==> src/rtl/div_issue_queue_pkg.sv <==
// Shared types for the divide issue queue: FSM state and the queued uop record.
package div_issue_queue_pkg;

  localparam int unsigned MWidth       = 32;
  localparam int unsigned LgRobEntries = 6;
  localparam int unsigned LgPrfEntries = 7;

  typedef enum logic [1:0] {
    Q_IDLE,
    Q_START,
    Q_BUSY
  } q_state_t;

  typedef struct packed {
    logic [MWidth-1:0]       srcA;
    logic [MWidth-1:0]       srcB;
    logic [LgRobEntries-1:0] rob_ptr;
    logic [LgPrfEntries-1:0] prf_ptr;
    logic                    is_signed;
    logic                    is_rem;
  } div_uop_t;

endpackage

==> src/rtl/div_issue_queue_fifo_ctrl.sv <==
// Head/tail/count bookkeeping for a power-of-two circular buffer with synchronous clear.
module div_issue_queue_fifo_ctrl #(
  parameter int unsigned LgN = 2
) (
  input  logic           clk_i,
  input  logic           rst_ni,
  input  logic           clear_i,
  input  logic           push_i,
  input  logic           pop_i,
  output logic [LgN-1:0] head_o,
  output logic [LgN-1:0] tail_o,
  output logic [LgN:0]   count_o,
  output logic           full_o,
  output logic           empty_o
);

  localparam logic [LgN:0] Depth = (LgN+1)'(1) << LgN;

  logic [LgN-1:0] head_q, head_d;
  logic [LgN-1:0] tail_q, tail_d;
  logic [LgN:0]   count_q, count_d;

  always_comb begin
    head_d  = head_q;
    tail_d  = tail_q;
    count_d = count_q;
    if (push_i) tail_d = tail_q + 1'b1;
    if (pop_i)  head_d = head_q + 1'b1;
    if (push_i && !pop_i) begin
      count_d = count_q + 1'b1;
    end else if (!push_i && pop_i) begin
      count_d = count_q - 1'b1;
    end
  end

  always_ff @(posedge clk_i) begin
    if (!rst_ni || clear_i) begin
      head_q  <= '0;
      tail_q  <= '0;
      count_q <= '0;
    end else begin
      head_q  <= head_d;
      tail_q  <= tail_d;
      count_q <= count_d;
    end
  end

  assign head_o  = head_q;
  assign tail_o  = tail_q;
  assign count_o = count_q;
  assign full_o  = (count_q == Depth);
  assign empty_o = (count_q == '0);

endmodule

==> src/rtl/div_issue_queue.sv <==
// In-order queue of pending divide uops feeding an iterative divider one op at a time.
module div_issue_queue
  import div_issue_queue_pkg::*;
#(
  parameter int unsigned LG_N = 2,
  parameter int unsigned W    = MWidth
) (
  input  logic                    clk,
  input  logic                    reset,
  input  logic                    flush,
  input  logic                    enq_valid,
  output logic                    enq_rdy,
  input  logic [W-1:0]            enq_srcA,
  input  logic [W-1:0]            enq_srcB,
  input  logic [LgRobEntries-1:0] enq_rob_ptr,
  input  logic [LgPrfEntries-1:0] enq_prf_ptr,
  input  logic                    enq_is_signed,
  input  logic                    enq_is_rem,
  input  logic                    div_complete,
  output logic                    start_div,
  output logic [W-1:0]            inA,
  output logic [W-1:0]            inB,
  output logic [LgRobEntries-1:0] rob_ptr_out,
  output logic [LgPrfEntries-1:0] prf_ptr_out,
  output logic                    is_signed_div,
  output logic                    is_rem,
  output logic [LG_N:0]           occupancy,
  output logic                    busy
);

  localparam int unsigned N = 1 << LG_N;

  logic [LG_N-1:0] head, tail;
  logic [LG_N:0]   count;
  logic            full, empty;
  logic            push, pop;

  q_state_t state_q;
  div_uop_t out_q;
  div_uop_t enq_uop;
  div_uop_t mem_q [N];

  // No bypass: a pop this cycle does not open a slot for this cycle's enqueue.
  assign push = enq_valid & ~full & ~flush;
  assign pop  = (state_q == Q_IDLE) & ~empty & ~flush;

  assign enq_uop = '{
    srcA:      enq_srcA,
    srcB:      enq_srcB,
    rob_ptr:   enq_rob_ptr,
    prf_ptr:   enq_prf_ptr,
    is_signed: enq_is_signed,
    is_rem:    enq_is_rem
  };

  div_issue_queue_fifo_ctrl #(
    .LgN(LG_N)
  ) u_fifo_ctrl (
    .clk_i  (clk),
    .rst_ni (reset),
    .clear_i(flush),
    .push_i (push),
    .pop_i  (pop),
    .head_o (head),
    .tail_o (tail),
    .count_o(count),
    .full_o (full),
    .empty_o(empty)
  );

  always_ff @(posedge clk) begin
    if (push) mem_q[tail] <= enq_uop;
  end

  always_ff @(posedge clk) begin
    if (!reset) begin
      state_q <= Q_IDLE;
      out_q   <= '0;
    end else begin
      case (state_q)
        Q_IDLE: begin
          if (pop) begin
            out_q   <= mem_q[head];
            state_q <= Q_START;
          end
        end
        // A flush here drops the popped uop before the divider ever sees it.
        Q_START: state_q <= flush ? Q_IDLE : Q_BUSY;
        // Flush does not abort an in-flight divide; the ROB squashes its result.
        Q_BUSY:  if (div_complete) state_q <= Q_IDLE;
        default: state_q <= Q_IDLE;
      endcase
    end
  end

  assign start_div     = (state_q == Q_START) & ~flush;
  assign inA           = out_q.srcA;
  assign inB           = out_q.srcB;
  assign rob_ptr_out   = out_q.rob_ptr;
  assign prf_ptr_out   = out_q.prf_ptr;
  assign is_signed_div = out_q.is_signed;
  assign is_rem        = out_q.is_rem;
  assign occupancy     = count;
  assign enq_rdy       = ~full;
  assign busy          = (state_q != Q_IDLE) | ~empty;

endmodule

==> config.mk <==
export PLATFORM = asap7
export DESIGN_NAME = div_issue_queue
export DESIGN_NICKNAME = d
export VERILOG_FILES = /design/src/rtl/div_issue_queue_pkg.sv /design/src/rtl/div_issue_queue_fifo_ctrl.sv /design/src/rtl/div_issue_queue.sv
export SDC_FILE = /design/constraint.sdc
export NUM_CORES = 1
export LEC_CHECK = 0
export BUFFER_PORTS_ARGS = -buffer_cell BUFx2_ASAP7_75t_R
export CAP_MARGIN = 0
export CORE_MARGIN = 1
export CORE_UTILIZATION = 55
export CORNER = TC
export DETAILED_ROUTE_END_ITERATION = 10
export GPL_TIMING_DRIVEN = 0
export MAX_ROUTING_LAYER = M5
export PLACE_DENSITY = 0.73
export SLEW_MARGIN = 10
export SYNTH_ARGS = -nofsm -noshare
export SYNTH_HDL_FRONTEND = slang
export SYNTH_HIERARCHICAL = 1
export SYNTH_MINIMUM_KEEP_SIZE = 0
export SYNTH_SLANG_ARGS = --single-unit
==> constraint.sdc <==
# times in ps, capacitances in fF
create_clock -name clk -period 678 [get_ports clk]
set_clock_uncertainty 10 [all_clocks]
set_input_delay 67.8 -clock clk [delete_from_list [all_inputs] [get_ports clk]]
set_output_delay 67.8 -clock clk [all_outputs]
set_load 5 [all_outputs]
==> results.cfg, run 1 <==
[clock_tree]
cts_buffer_depth = 3
htreeDepth = 1
numCtsBuffers = 22
cts_tree = done
path_clk_slew_ps = 21
cts-root-buf = BUFx8
cts_setup_buffers = 0
clk_latency_ps = 93
cts.sinks = 404

[critical_path]
rrSetupSlack_ps = 294
slowest_delay_ps = 76
critPathRequiredTime_ps = 746
setup.worst_path.class = flop to flop
critPathArrivalTime_ps = 452
startpoint_type = flop
rr_endpoint = u_fifo_ctrl/count_o[2]$_SDFFE_PP0P_
worst_path_dominant_cell_family = buffers and inverters
worstPathCellList = AND3x1, OR4x1, BUFx3, BUFx3, INVx5, BUFx4f, INVx3, AND4x2, OR3x1, AOI21x1
critPathCaptureType = flop
cpMaxStageDelayCell = DFFHQNx1
rr_worst_depth = 10
r2r-start = u_fifo_ctrl/count_o[0]$_SDFFE_PP0P_
path_common_cell = BUFx3
cp.buffers_inverters = 5
critPathMaxFanout = 15

[pwr]
ir_drop_uv = 4265
p_switching_w = 0.0004297
p_leak_nw = 264.2
power_frac_comb_pct = 16.6
pwr-share-clk_pct = 29.6
p_per_area_nw_per_um2 = 6004
p_int_w = 0.001267
p_sw_share_pct = 25.32
pwr-share-seq_pct = 53.8

[route]
vias = 17575
vias_per_cell = 7.332
drtIter0Drc = 327
ant_nets = 0
wl_per_cell_um = 2.303
drtPass1Iterations = 4
wl_mm = 5.521
drc = 0

[worst_hold_path]
min_path_cells = 3
min_path_type = input port to flop
holdPathEnd = mem_q[0][2]$_DFFE_PP_
hold_start = enq_prf_ptr[0]

[die]
core_region_area_um2 = 449.2
rows = 78
io_pins = 169
start_util_pct = 55.90
die_y_um = 23.37
die_area_um2 = 546.0
die_x_um = 23.37

[global_route]
grt_first_pass_wirelength_mm = 8.436
gr-usage-all-layers_pct = 15.71
grt_overflow = 0
grt_pass1_vias = 16148
grt_max_degree = 25

[placed_design]
place_congestion = 0.5947
hpwl_mm = 3.790
io_buffers = 168

[synth]
yosys.cell_types.count = 28
ys_warn_count = 33
synth_cells = 1954
ys_seq_area_share_pct = 46.92
synth_area_um2 = 251.1
ys_ff_latch = 404
syn_nets = 2038
postSynthAreaPerCell_um2 = 0.1285

[sta]
relSlewSlack_pct = 64.08
finalMaxSlewViolations = 0
grt_setup_unrepaired = no
whs_ps = 5.307
worst_slew_pin_slew_ps = 114.9
setup_violations = 0
finalHoldViolations = 0
min_period_ps = 384.1
post-route-period-util_pct = 56.66
clock.fmax_mhz = 2603
tns_ps = 0

[final_layout]
antennaDiodeCount = 0
drive_gt1_share_pct = 30.97
filler_cell_count = 2435
syn2layout_area_growth_pct = 12.56
nets = 2311

[job]
max-cap-violations = 0

[run_status]
status = finished, final reports clean
[metrics by stage]
stage	util, %	power (W)	instance area (um^2)	instances	setup slack (ps)
global route	62.92	0.001737	282.6	2397	285.2
global placement	59.64	0.001205	267.9	2278	297.6
CTS	62.92	0.001701	282.6	2397	299.2
finish	62.92	0.001697	282.6	2397	293.9
detailed placement	59.64	0.001209	267.9	2278	296.8
floorplan	-	0.001159	251.1	1954	344.9
[per-layer routing]
layer / vias to the layer above / GRT usage [%] / wire length, um
M1: 6918 / - / -
M6: 0 / - / 0
M2: 9550 / 29.18 / 2174
M7: - / - / 0
M4: 130 / 2.036 / 510
M5: 0 / 2.343 / 159
M3: 977 / 25.07 / 2677
[registers in the layout (all words and copies together) (netlist names)]
register,flops
is_rem,1
state_q,2
inA,32
mem_q,316
is_signed_div,1
u_fifo_ctrl/head_o,2
u_fifo_ctrl/count_o,3
prf_ptr_out,7
u_fifo_ctrl/tail_o,2
rob_ptr_out,6
inB,32
[Yosys cell counts (all sizes together)]
cell / number / area (um^2)
OA211: 237 / 27.64
OR3: 81 / 7.086
BUF: 148 / 14.04
NAND2: 159 / 13.91
AND4: 6 / 0.6415
OA21: 6 / 0.6124
NOR2: 318 / 27.82
OAI21: 1 / 0.1166
XNOR2: 3 / 0.4957
AO21: 317 / 27.73
OR4: 1 / 0.1021
AND2: 5 / 0.4374
NOR3: 1 / 0.1604
DFFHQN: 404 / 117.8
AND3: 9 / 0.9040
INV: 257 / 11.47
AOI21: 1 / 0.1166
[power groups by stage]
| stage | Combinational (W) | Clock, W | Sequential [W] |
|---|---|---|---|
| after floorplan | 0.000227 | 0 | 0.000932 |
| after global placement | 0.000268 | 0 | 0.000936 |
| after detailed placement | 0.000271 | 0 | 0.000937 |
| after CTS | 0.000281 | 0.000504 | 0.000915 |
| after global routing | 0.000296 | 0.000523 | 0.000918 |
| final | 0.000281 | 0.000502 | 0.000914 |
[worst max path at each step]
stage,endpoint,start,cells past startpoint
2_1_floorplan,u_fifo_ctrl/count_o[2]$_SDFFE_PP0P_,u_fifo_ctrl/count_o[1]$_SDFFE_PP0P_,10
3_3_place_gp,u_fifo_ctrl/count_o[2]$_SDFFE_PP0P_,u_fifo_ctrl/count_o[1]$_SDFFE_PP0P_,10
3_5_place_dp,u_fifo_ctrl/count_o[2]$_SDFFE_PP0P_,u_fifo_ctrl/count_o[1]$_SDFFE_PP0P_,10
4_1_cts,u_fifo_ctrl/count_o[1]$_SDFFE_PP0P_,u_fifo_ctrl/count_o[0]$_SDFFE_PP0P_,10
5_1_grt,u_fifo_ctrl/count_o[2]$_SDFFE_PP0P_,u_fifo_ctrl/count_o[1]$_SDFFE_PP0P_,10
6_report,u_fifo_ctrl/count_o[2]$_SDFFE_PP0P_,u_fifo_ctrl/count_o[0]$_SDFFE_PP0P_,10
[final cells by class]
class / count / area, um^2 / area share (%)
sequential: 404 / 117.8 / 41.68
multi-input combinational: 1145 / 107.8 / 38.13
timing repair buffer: 249 / 18.15 / 6.422
buffer: 148 / 14.04 / 4.968
inverter: 257 / 11.47 / 4.060
clock buffer: 31 / 8.267 / 2.925
tap: 156 / 4.549 / 1.609
clock inverter: 7 / 0.5686 / 0.2012
[worst register-to-register path, stage delays in order (launching register included)]
cell	delay, ps
DFFHQNx1	76
AND3x1	30
OR4x1	40
BUFx3	30
BUFx3	36
INVx5	28
BUFx4f	38
INVx3	14
AND4x2	23
OR3x1	31
AOI21x1	13
[kinds of logic (layout without fill, tap and decap cells)]
logic type	count (synthesis)	count (layout)	synth area share (%)
compound gates	562	562	22.39
xor+xnor	3	3	0.1974
buf+inv	405	692	10.16
flops	404	404	46.92
simple gates	580	580	20.33
[timing repair]
item / 4_1_cts / 5_1_grt
resized for setup: 0 / 0
endpoints found under the hold margin: 316 / 0
hold buffers: 81 / 0
[cell usage in the layout (no fill, tap or decap), types with 5 or more instances in the layout]
cell      instances
BUFx3            20
INVx3             7
DFFHQNx1        404
BUFx16f          20
BUFx12f          10
OR3x1            81
AND3x1            8
NOR2x1          318
NAND2x1         159
AO21x1          317
BUFx10            5
BUFx2           345
INVx1           251
OA211x2         237
OA21x2            6
BUFx4f           23
AND2x2            5
(Power assumes the default switching activity.)
==> run 2, diff against run 1 <==
ABC_AREA = 1   (was unset)
PLACE_DENSITY = 0.75   (was 0.73)
clock period = 330 ps   (was 678 ps; I/O delays follow)
==> run 2 against run 1 <==
Global-route usage rose by 0.89 points. Synthesized area rose by 35%. Non-clock buffer count rose by 262. Routed wire length rose by 41%. Utilization fell by 0.51 points. Setup slack got worse by 290 ps. Combinational power rose to 3.0 times the previous value. Sequential power rose by 99%. Clock power rose by 120%. Total power rose by 120%. Highest routed layer unchanged.
==> results.cfg, run 2 <==
[sta]
post-route-period-util_pct = 97.41
min_period_ps = 321.5
clock.fmax_mhz = 3111
relSlewSlack_pct = 72.99
whs_ps = 3.289
worst_slew_pin_slew_ps = 86.42
finalHoldViolations = 0
finalMaxSlewViolations = 0
setup_violations = 0

[placed_design]
place_congestion = 0.6430
io_buffers = 89
hpwl_mm = 5.578
dpl-instance-area_um2 = 350.8

[synth]
async_flop_share_pct = 0
synth-main-ff-cell = DFFHQNx1
ys_seq_area_share_pct = 34.76
yosysTopAreaCellShare_pct = 34.76
syn_nets = 2519
synth.most_common_cell = NOR2x1
yosys-top-cells-count = NOR2x1 (478), DFFHQNx1 (404), OA21x2 (317)
synth_largest_area_cell = DFFHQNx1
postSynthAreaPerCell_um2 = 0.1392
ys_ff_latch = 404
synth_area_um2 = 338.9
ys_warn_count = 33
ys_top_cells_by_area = DFFHQNx1 (35%), NOR3x1 (15%), NOR2x1 (12%)
synth_cells = 2435
yosys.cell_types.count = 25

[route]
drc = 0
wl_mm = 7.786
wl_per_cell_um = 2.585
vias_per_cell = 7.517
vias = 22642
drtIter0Drc = 307
ant_nets = 0
drtPass1Iterations = 4

[pwr]
p_leak_nw = 341.7
p_int_w = 0.002667
power_frac_comb_pct = 22.1
p_per_area_nw_per_um2 = 9901
total_power_w = 0.003763
p_sw_share_pct = 29.12
pwr-share-seq_pct = 48.3
ir_drop_uv = 4376
pwr-share-clk_pct = 29.6
p_switching_w = 0.001096

[critical_path]
worstPathCellList = BUFx6f, AND3x1, INVx3, NAND3x2, BUFx12f, BUFx16f, INVx8, INVx5, NOR2x2, NAND2x1, NAND2x1, AND2x4, NOR2x2
startpoint_type = flop
cp-startpoint = u_fifo_ctrl/count_o[0]$_SDFFE_PP0P_
critPathMaxFanout = 19
critPathArrivalTime_ps = 397
setup.worst_path.class = flop to flop
critPathRequiredTime_ps = 405
cp.buffers_inverters = 6
r2r-start = u_fifo_ctrl/count_o[0]$_SDFFE_PP0P_
critPathCaptureType = flop
cpMaxStageDelayCell = DFFHQNx1
worst_path_dominant_cell_family = simple AND/OR/NAND/NOR gates
slowest_delay_ps = 56

[final_layout]
multiInputGateArea_um2 = 184.7
filler_cell_count = 3097
nets = 2898
final_cell_mix = BUFx2 (551), NOR2x1 (478), DFFHQNx1 (404)
layout_commonest_cell = BUFx2
largest_register_ffs = 316
antennaDiodeCount = 0
fin_area_um2 = 380.1
syn2layout_area_growth_pct = 12.16
ff_latch_area_um2 = 117.8
drive_gt1_share_pct = 36.78
top_register = mem_q

[die]
die_x_um = 26.82
rows = 91
die_area_um2 = 719.4
core_region_area_um2 = 609.0
io_pins = 169
die_y_um = 26.82
start_util_pct = 55.65

[clock_tree]
cts_tree = done
path_clk_slew_ps = 20
cts_buffer_depth = 3
cts-root-buf = BUFx8
cts.sinks = 404
clk_latency_ps = 96
htreeDepth = 1
numCtsBuffers = 23

[global_route]
gr-usage-m3_pct = 27.39
grt_pass1_vias = 21491
grt_use_m2_pct = 30.49
grt_max_degree = 24
use_m4_pct = 1.965
grt_first_pass_wirelength_mm = 11.86
grt_overflow = 0
gr-usage-all-layers_pct = 16.60
busiest_layer = M2

[job]
max-cap-violations = 0

[worst_hold_path]
hold_start = enq_srcA[26]
min_path_type = input port to flop

[run_status]
status = finished, final reports clean
-- run 2: cell families after synthesis --
group	Yosys count	synth area share, %
buffers and inverters	405	10.73
XOR/XNOR	1	0.04733
flip-flops	404	34.76
AO/OA/AOI/OAI	718	24.03
AND/OR/NAND/NOR	907	30.43
-- run 2: worst min-delay path, stage by stage --
cell	delay (ps)
BUFx2	15
BUFx2	19
BUFx2	26
NOR3x1	16
NOR2x1	12
-- run 2: layout make-up --
type	count	area share, %
buffer	303	8.351
clock buffer	38	2.467
clock inverter	3	0.05754
inverter	100	1.231
multi-input combinational	1626	48.59
sequential	404	30.99
tap	182	1.396
timing repair buffer	356	6.909
-- run 2: path summary, 6_finish.rpt --
check        depth (start not counted)  slack, ps                             endpoint
max                                 13          9  u_fifo_ctrl/count_o[2]$_SDFFE_PP0P_
min                                  5          3               mem_q[3][73]$_DFFE_PP_
max reg2reg                         13          9  u_fifo_ctrl/count_o[2]$_SDFFE_PP0P_
min reg2reg                          3         58                 inB[11]$_SDFFE_PN0P_
-- run 2: power groups by stage --
stage	Combinational (W)	Sequential (W)	Clock [W]
after floorplan	0.000674	0.00185	0
after global placement	0.000768	0.00186	0
after detailed placement	0.000776	0.00187	0
after CTS	0.000829	0.00182	0.00111
after global routing	0.000868	0.00183	0.00115
final	0.000832	0.00182	0.00111
-- run 2: per-stage QoR --
step	TNS, ps	setup slack, ps	utilization, %	std cells
after floorplan	-32.41	-21.56	-	2435
after detailed placement	-258.3	-74.78	57.60	2706
final	0	8.536	62.41	3012
after global routing	-0.004469	-0.004469	62.41	3012
after CTS	0	2.877	62.31	3009
after global placement	-262.3	-76.22	57.60	2706
-- run 2: per-layer routing --
metal  part of all wire (%)  wire (um)  up-vias
M3                       51       3958     1021
M4                      6.7        522      148
M6                        0          0        0
M2                       40       3144    12677
M7                        0          0        -
M1                        -          -     8796
M5                      2.1        160        0
-- run 2: repair_timing --
item,in CTS,in global routing
setup endpoints to repair,5,116
hold endpoints to repair,324,0
pin swaps,1,2
hold buffers,262,0
gates resized for setup,2,12
setup buffers,2,0
cloned,0,3
==> run 3, diff against run 2 <==
CORE_UTILIZATION = 54   (was 55)
SYNTH_HIERARCHICAL = unset   (was 1)
SYNTH_MINIMUM_KEEP_SIZE = unset   (was 0)
==> run 3 against run 2 <==
Utilization grew 1.6 points. Critical path type unchanged. Register-to-register slack got worse by 4 ps. Sequential power up 2%. Global-route usage increased by 0.51 points. Design area down 17%.
==> results.cfg, run 3 <==
[pwr]
p_per_area_nw_per_um2 = 10790
p_int_w = 0.002525
pwr-share-seq_pct = 54.7
pwr-share-clk_pct = 31.7
power_frac_comb_pct = 13.6
total_power_w = 0.003393
p_sw_share_pct = 25.58
ir_drop_uv = 5271
p_leak_nw = 318.2
p_switching_w = 0.0008680

[final_layout]
fin_util_pct = 64.03
fin_area_um2 = 314.6
antennaDiodeCount = 0
final_cell_mix = BUFx2 (532), DFFHQNx1 (403), NAND2x1 (350)
filler_cell_count = 2565
top_register = mem_q
drive_gt1_share_pct = 32.35
largest_register_ffs = 316
syn2layout_area_growth_pct = 17.92
nets = 2501
layout_commonest_cell = BUFx2

[sta]
post-route-period-util_pct = 98.53
finalHoldViolations = 0
relSlewSlack_pct = 55.88
timing.final.ws_setup_ps = 4.846
setup_violations = 0
clock.fmax_mhz = 3075
finalMaxSlewViolations = 0
min_period_ps = 325.2
worst_slew_pin_slew_ps = 141.2

[worst_hold_path]
holdPathEnd = u_fifo_ctrl.count_o[0]$_SDFFE_PP0P_
hold_start = enq_valid
min_path_type = input port to flop
min_path_cells = 7

[placed_design]
dpl-instance-area_um2 = 283.8
place_congestion = 0.6274
io_buffers = 168
place_worst_setup_slack_ps = -8.274
hpwl_mm = 4.444

[global_route]
grt_pass1_vias = 18079
grt_max_degree = 27
grt_overflow = 0
grt_first_pass_wirelength_mm = 9.788
gr-usage-all-layers_pct = 17.11

[clock_tree]
numCtsBuffers = 22
clk_latency_ps = 95
cts-root-buf = BUFx8
cts.sinks = 404
cts_buffer_depth = 3
path_clk_slew_ps = 17
htreeDepth = 1
cts_tree = done

[route]
vias_per_cell = 7.300
drtIter0Drc = 297
drtPass1Iterations = 4
wl_per_cell_um = 2.462
ant_nets = 0
vias = 18958
wl_mm = 6.394
drc = 0

[synth]
ys_top_cells_by_area = DFFHQNx1 (44%), OAI21x1 (15%), NAND2x1 (11%)
yosys.cell_types.count = 22
synth_largest_area_cell = DFFHQNx1
yosys-top-cells-count = DFFHQNx1 (404), NAND2x1 (350), OAI21x1 (343)
synth.most_common_cell = DFFHQNx1
ys_ff_latch = 404
postSynthAreaPerCell_um2 = 0.1380
synth_area_um2 = 266.8
ys_warn_count = 1
ys_seq_area_share_pct = 44.15
synth_cells = 1934
async_flop_share_pct = 0
yosysTopAreaCellShare_pct = 44.15
synth-main-ff-cell = DFFHQNx1
syn_nets = 2018

[die]
die_y_um = 24.23
io_pins = 169
die_x_um = 24.23
core_region_area_um2 = 491.4
start_util_pct = 54.30
rows = 82
die_area_um2 = 587.0

[run_status]
status = finished, final reports clean

[critical_path]
critPathCaptureType = flop
startpoint_type = flop
critPathMaxFanout = 10
rr_worst_depth = 10
critPathRequiredTime_ps = 398
setup.worst_path.class = flop to flop
rr_endpoint = mem_q[2][70]$_DFFE_PP_
critPathArrivalTime_ps = 393
rrSetupSlack_ps = 5
r2r-start = u_fifo_ctrl.count_o[0]$_SDFFE_PP0P_

[job]
max-cap-violations = 0
[run 3: changes by cell type in the layout (fill, tap and decap cells not counted), sizes merged, moves of 3 or more]
cell,previous run,this run
BUF,697,643
AOI21,81,84
AND2,4,55
AO21,0,251
NAND2,95,351
NOR3,316,3
NAND3,1,5
OAI22,79,0
OA21,317,77
NOR2,480,106
OAI21,241,343
[run 3: cell families after synthesis]
kind of cell / synth area share, %
compound gates: 29.84
xor+xnor: 0.06011
buf+inv: 8.344
flops: 44.15
simple gates: 17.60
[run 3: worst max-delay path: stages, from the launching register on]
cell	delay (ps)
DFFHQNx2	72
NAND2x2	29
INVx2	14
AOI21x1	29
AND3x1	34
BUFx6f	22
BUFx12f	24
BUFx12f	24
NAND2x1	12
OAI21x1	8
BUFx2	20
[run 3: metrics by stage]
stage	cells	TNS (ps)	hold slack [ps]
6_report	2597	0	2.126
5_1_grt	2597	-0.4785	1.679
4_1_cts	2593	0	0.6529
3_5_place_dp	2266	-509.4	40.85
3_3_place_gp	2266	-129.3	40.28
2_1_floorplan	1934	0	30.01
[run 3: how the worst max path moves through the flow]
stage                                   startpoint                     end  slack [ps]
4_1_cts        u_fifo_ctrl.count_o[0]$_SDFFE_PP0P_  mem_q[2][59]$_DFFE_PP_           3
3_5_place_dp   u_fifo_ctrl.count_o[0]$_SDFFE_PP0P_  mem_q[3][65]$_DFFE_PP_          -8
6_report       u_fifo_ctrl.count_o[0]$_SDFFE_PP0P_  mem_q[2][70]$_DFFE_PP_           5
3_3_place_gp   u_fifo_ctrl.count_o[0]$_SDFFE_PP0P_  mem_q[0][43]$_DFFE_PP_          -3
2_1_floorplan  u_fifo_ctrl.count_o[0]$_SDFFE_PP0P_  mem_q[2][41]$_DFFE_PP_          31
5_1_grt        u_fifo_ctrl.count_o[0]$_SDFFE_PP0P_  mem_q[2][70]$_DFFE_PP_        -0.5
[run 3: layout make-up]
class / instances / area [um^2] / share of cell area [%]
Clock inverter: 6 / 0.8019 / 0.2549
Inverter: 96 / 4.243 / 1.348
Clock buffer: 34 / 8.704 / 2.766
Timing Repair Buffer: 459 / 33.52 / 10.65
Buffer: 150 / 18.02 / 5.728
Tap cell: 164 / 4.782 / 1.520
Multi-Input combinational cell: 1284 / 126.7 / 40.28
Sequential cell: 404 / 117.8 / 37.45
[run 3: repair_timing]
action | in CTS | in global routing
hold endpoints to repair | 319 | 1
resized for setup | 0 | 1
endpoints found under the setup margin | 127 | 83
setup buffers | 1 | 3
pin swaps | 1 | 3
hold buffers | 286 | 1
[run 3: per-layer routing]
layer  global-route usage [%]  wire length (um)
M7                          -                 0
M6                          -                 0
M5                      1.951               150
M4                      1.677               479
M3                      28.83              3261
M2                      30.84              2502
[run 3: power groups by stage]
stage / sequential, W / clock, W / combinational (W)
finish: 0.00186 / 0.00107 / 0.000462
global route: 0.00186 / 0.00112 / 0.000485
CTS: 0.00186 / 0.00108 / 0.000461
detailed placement: 0.00191 / 0 / 0.000407
global placement: 0.00190 / 0 / 0.000401
floorplan: 0.00189 / 0 / 0.000324
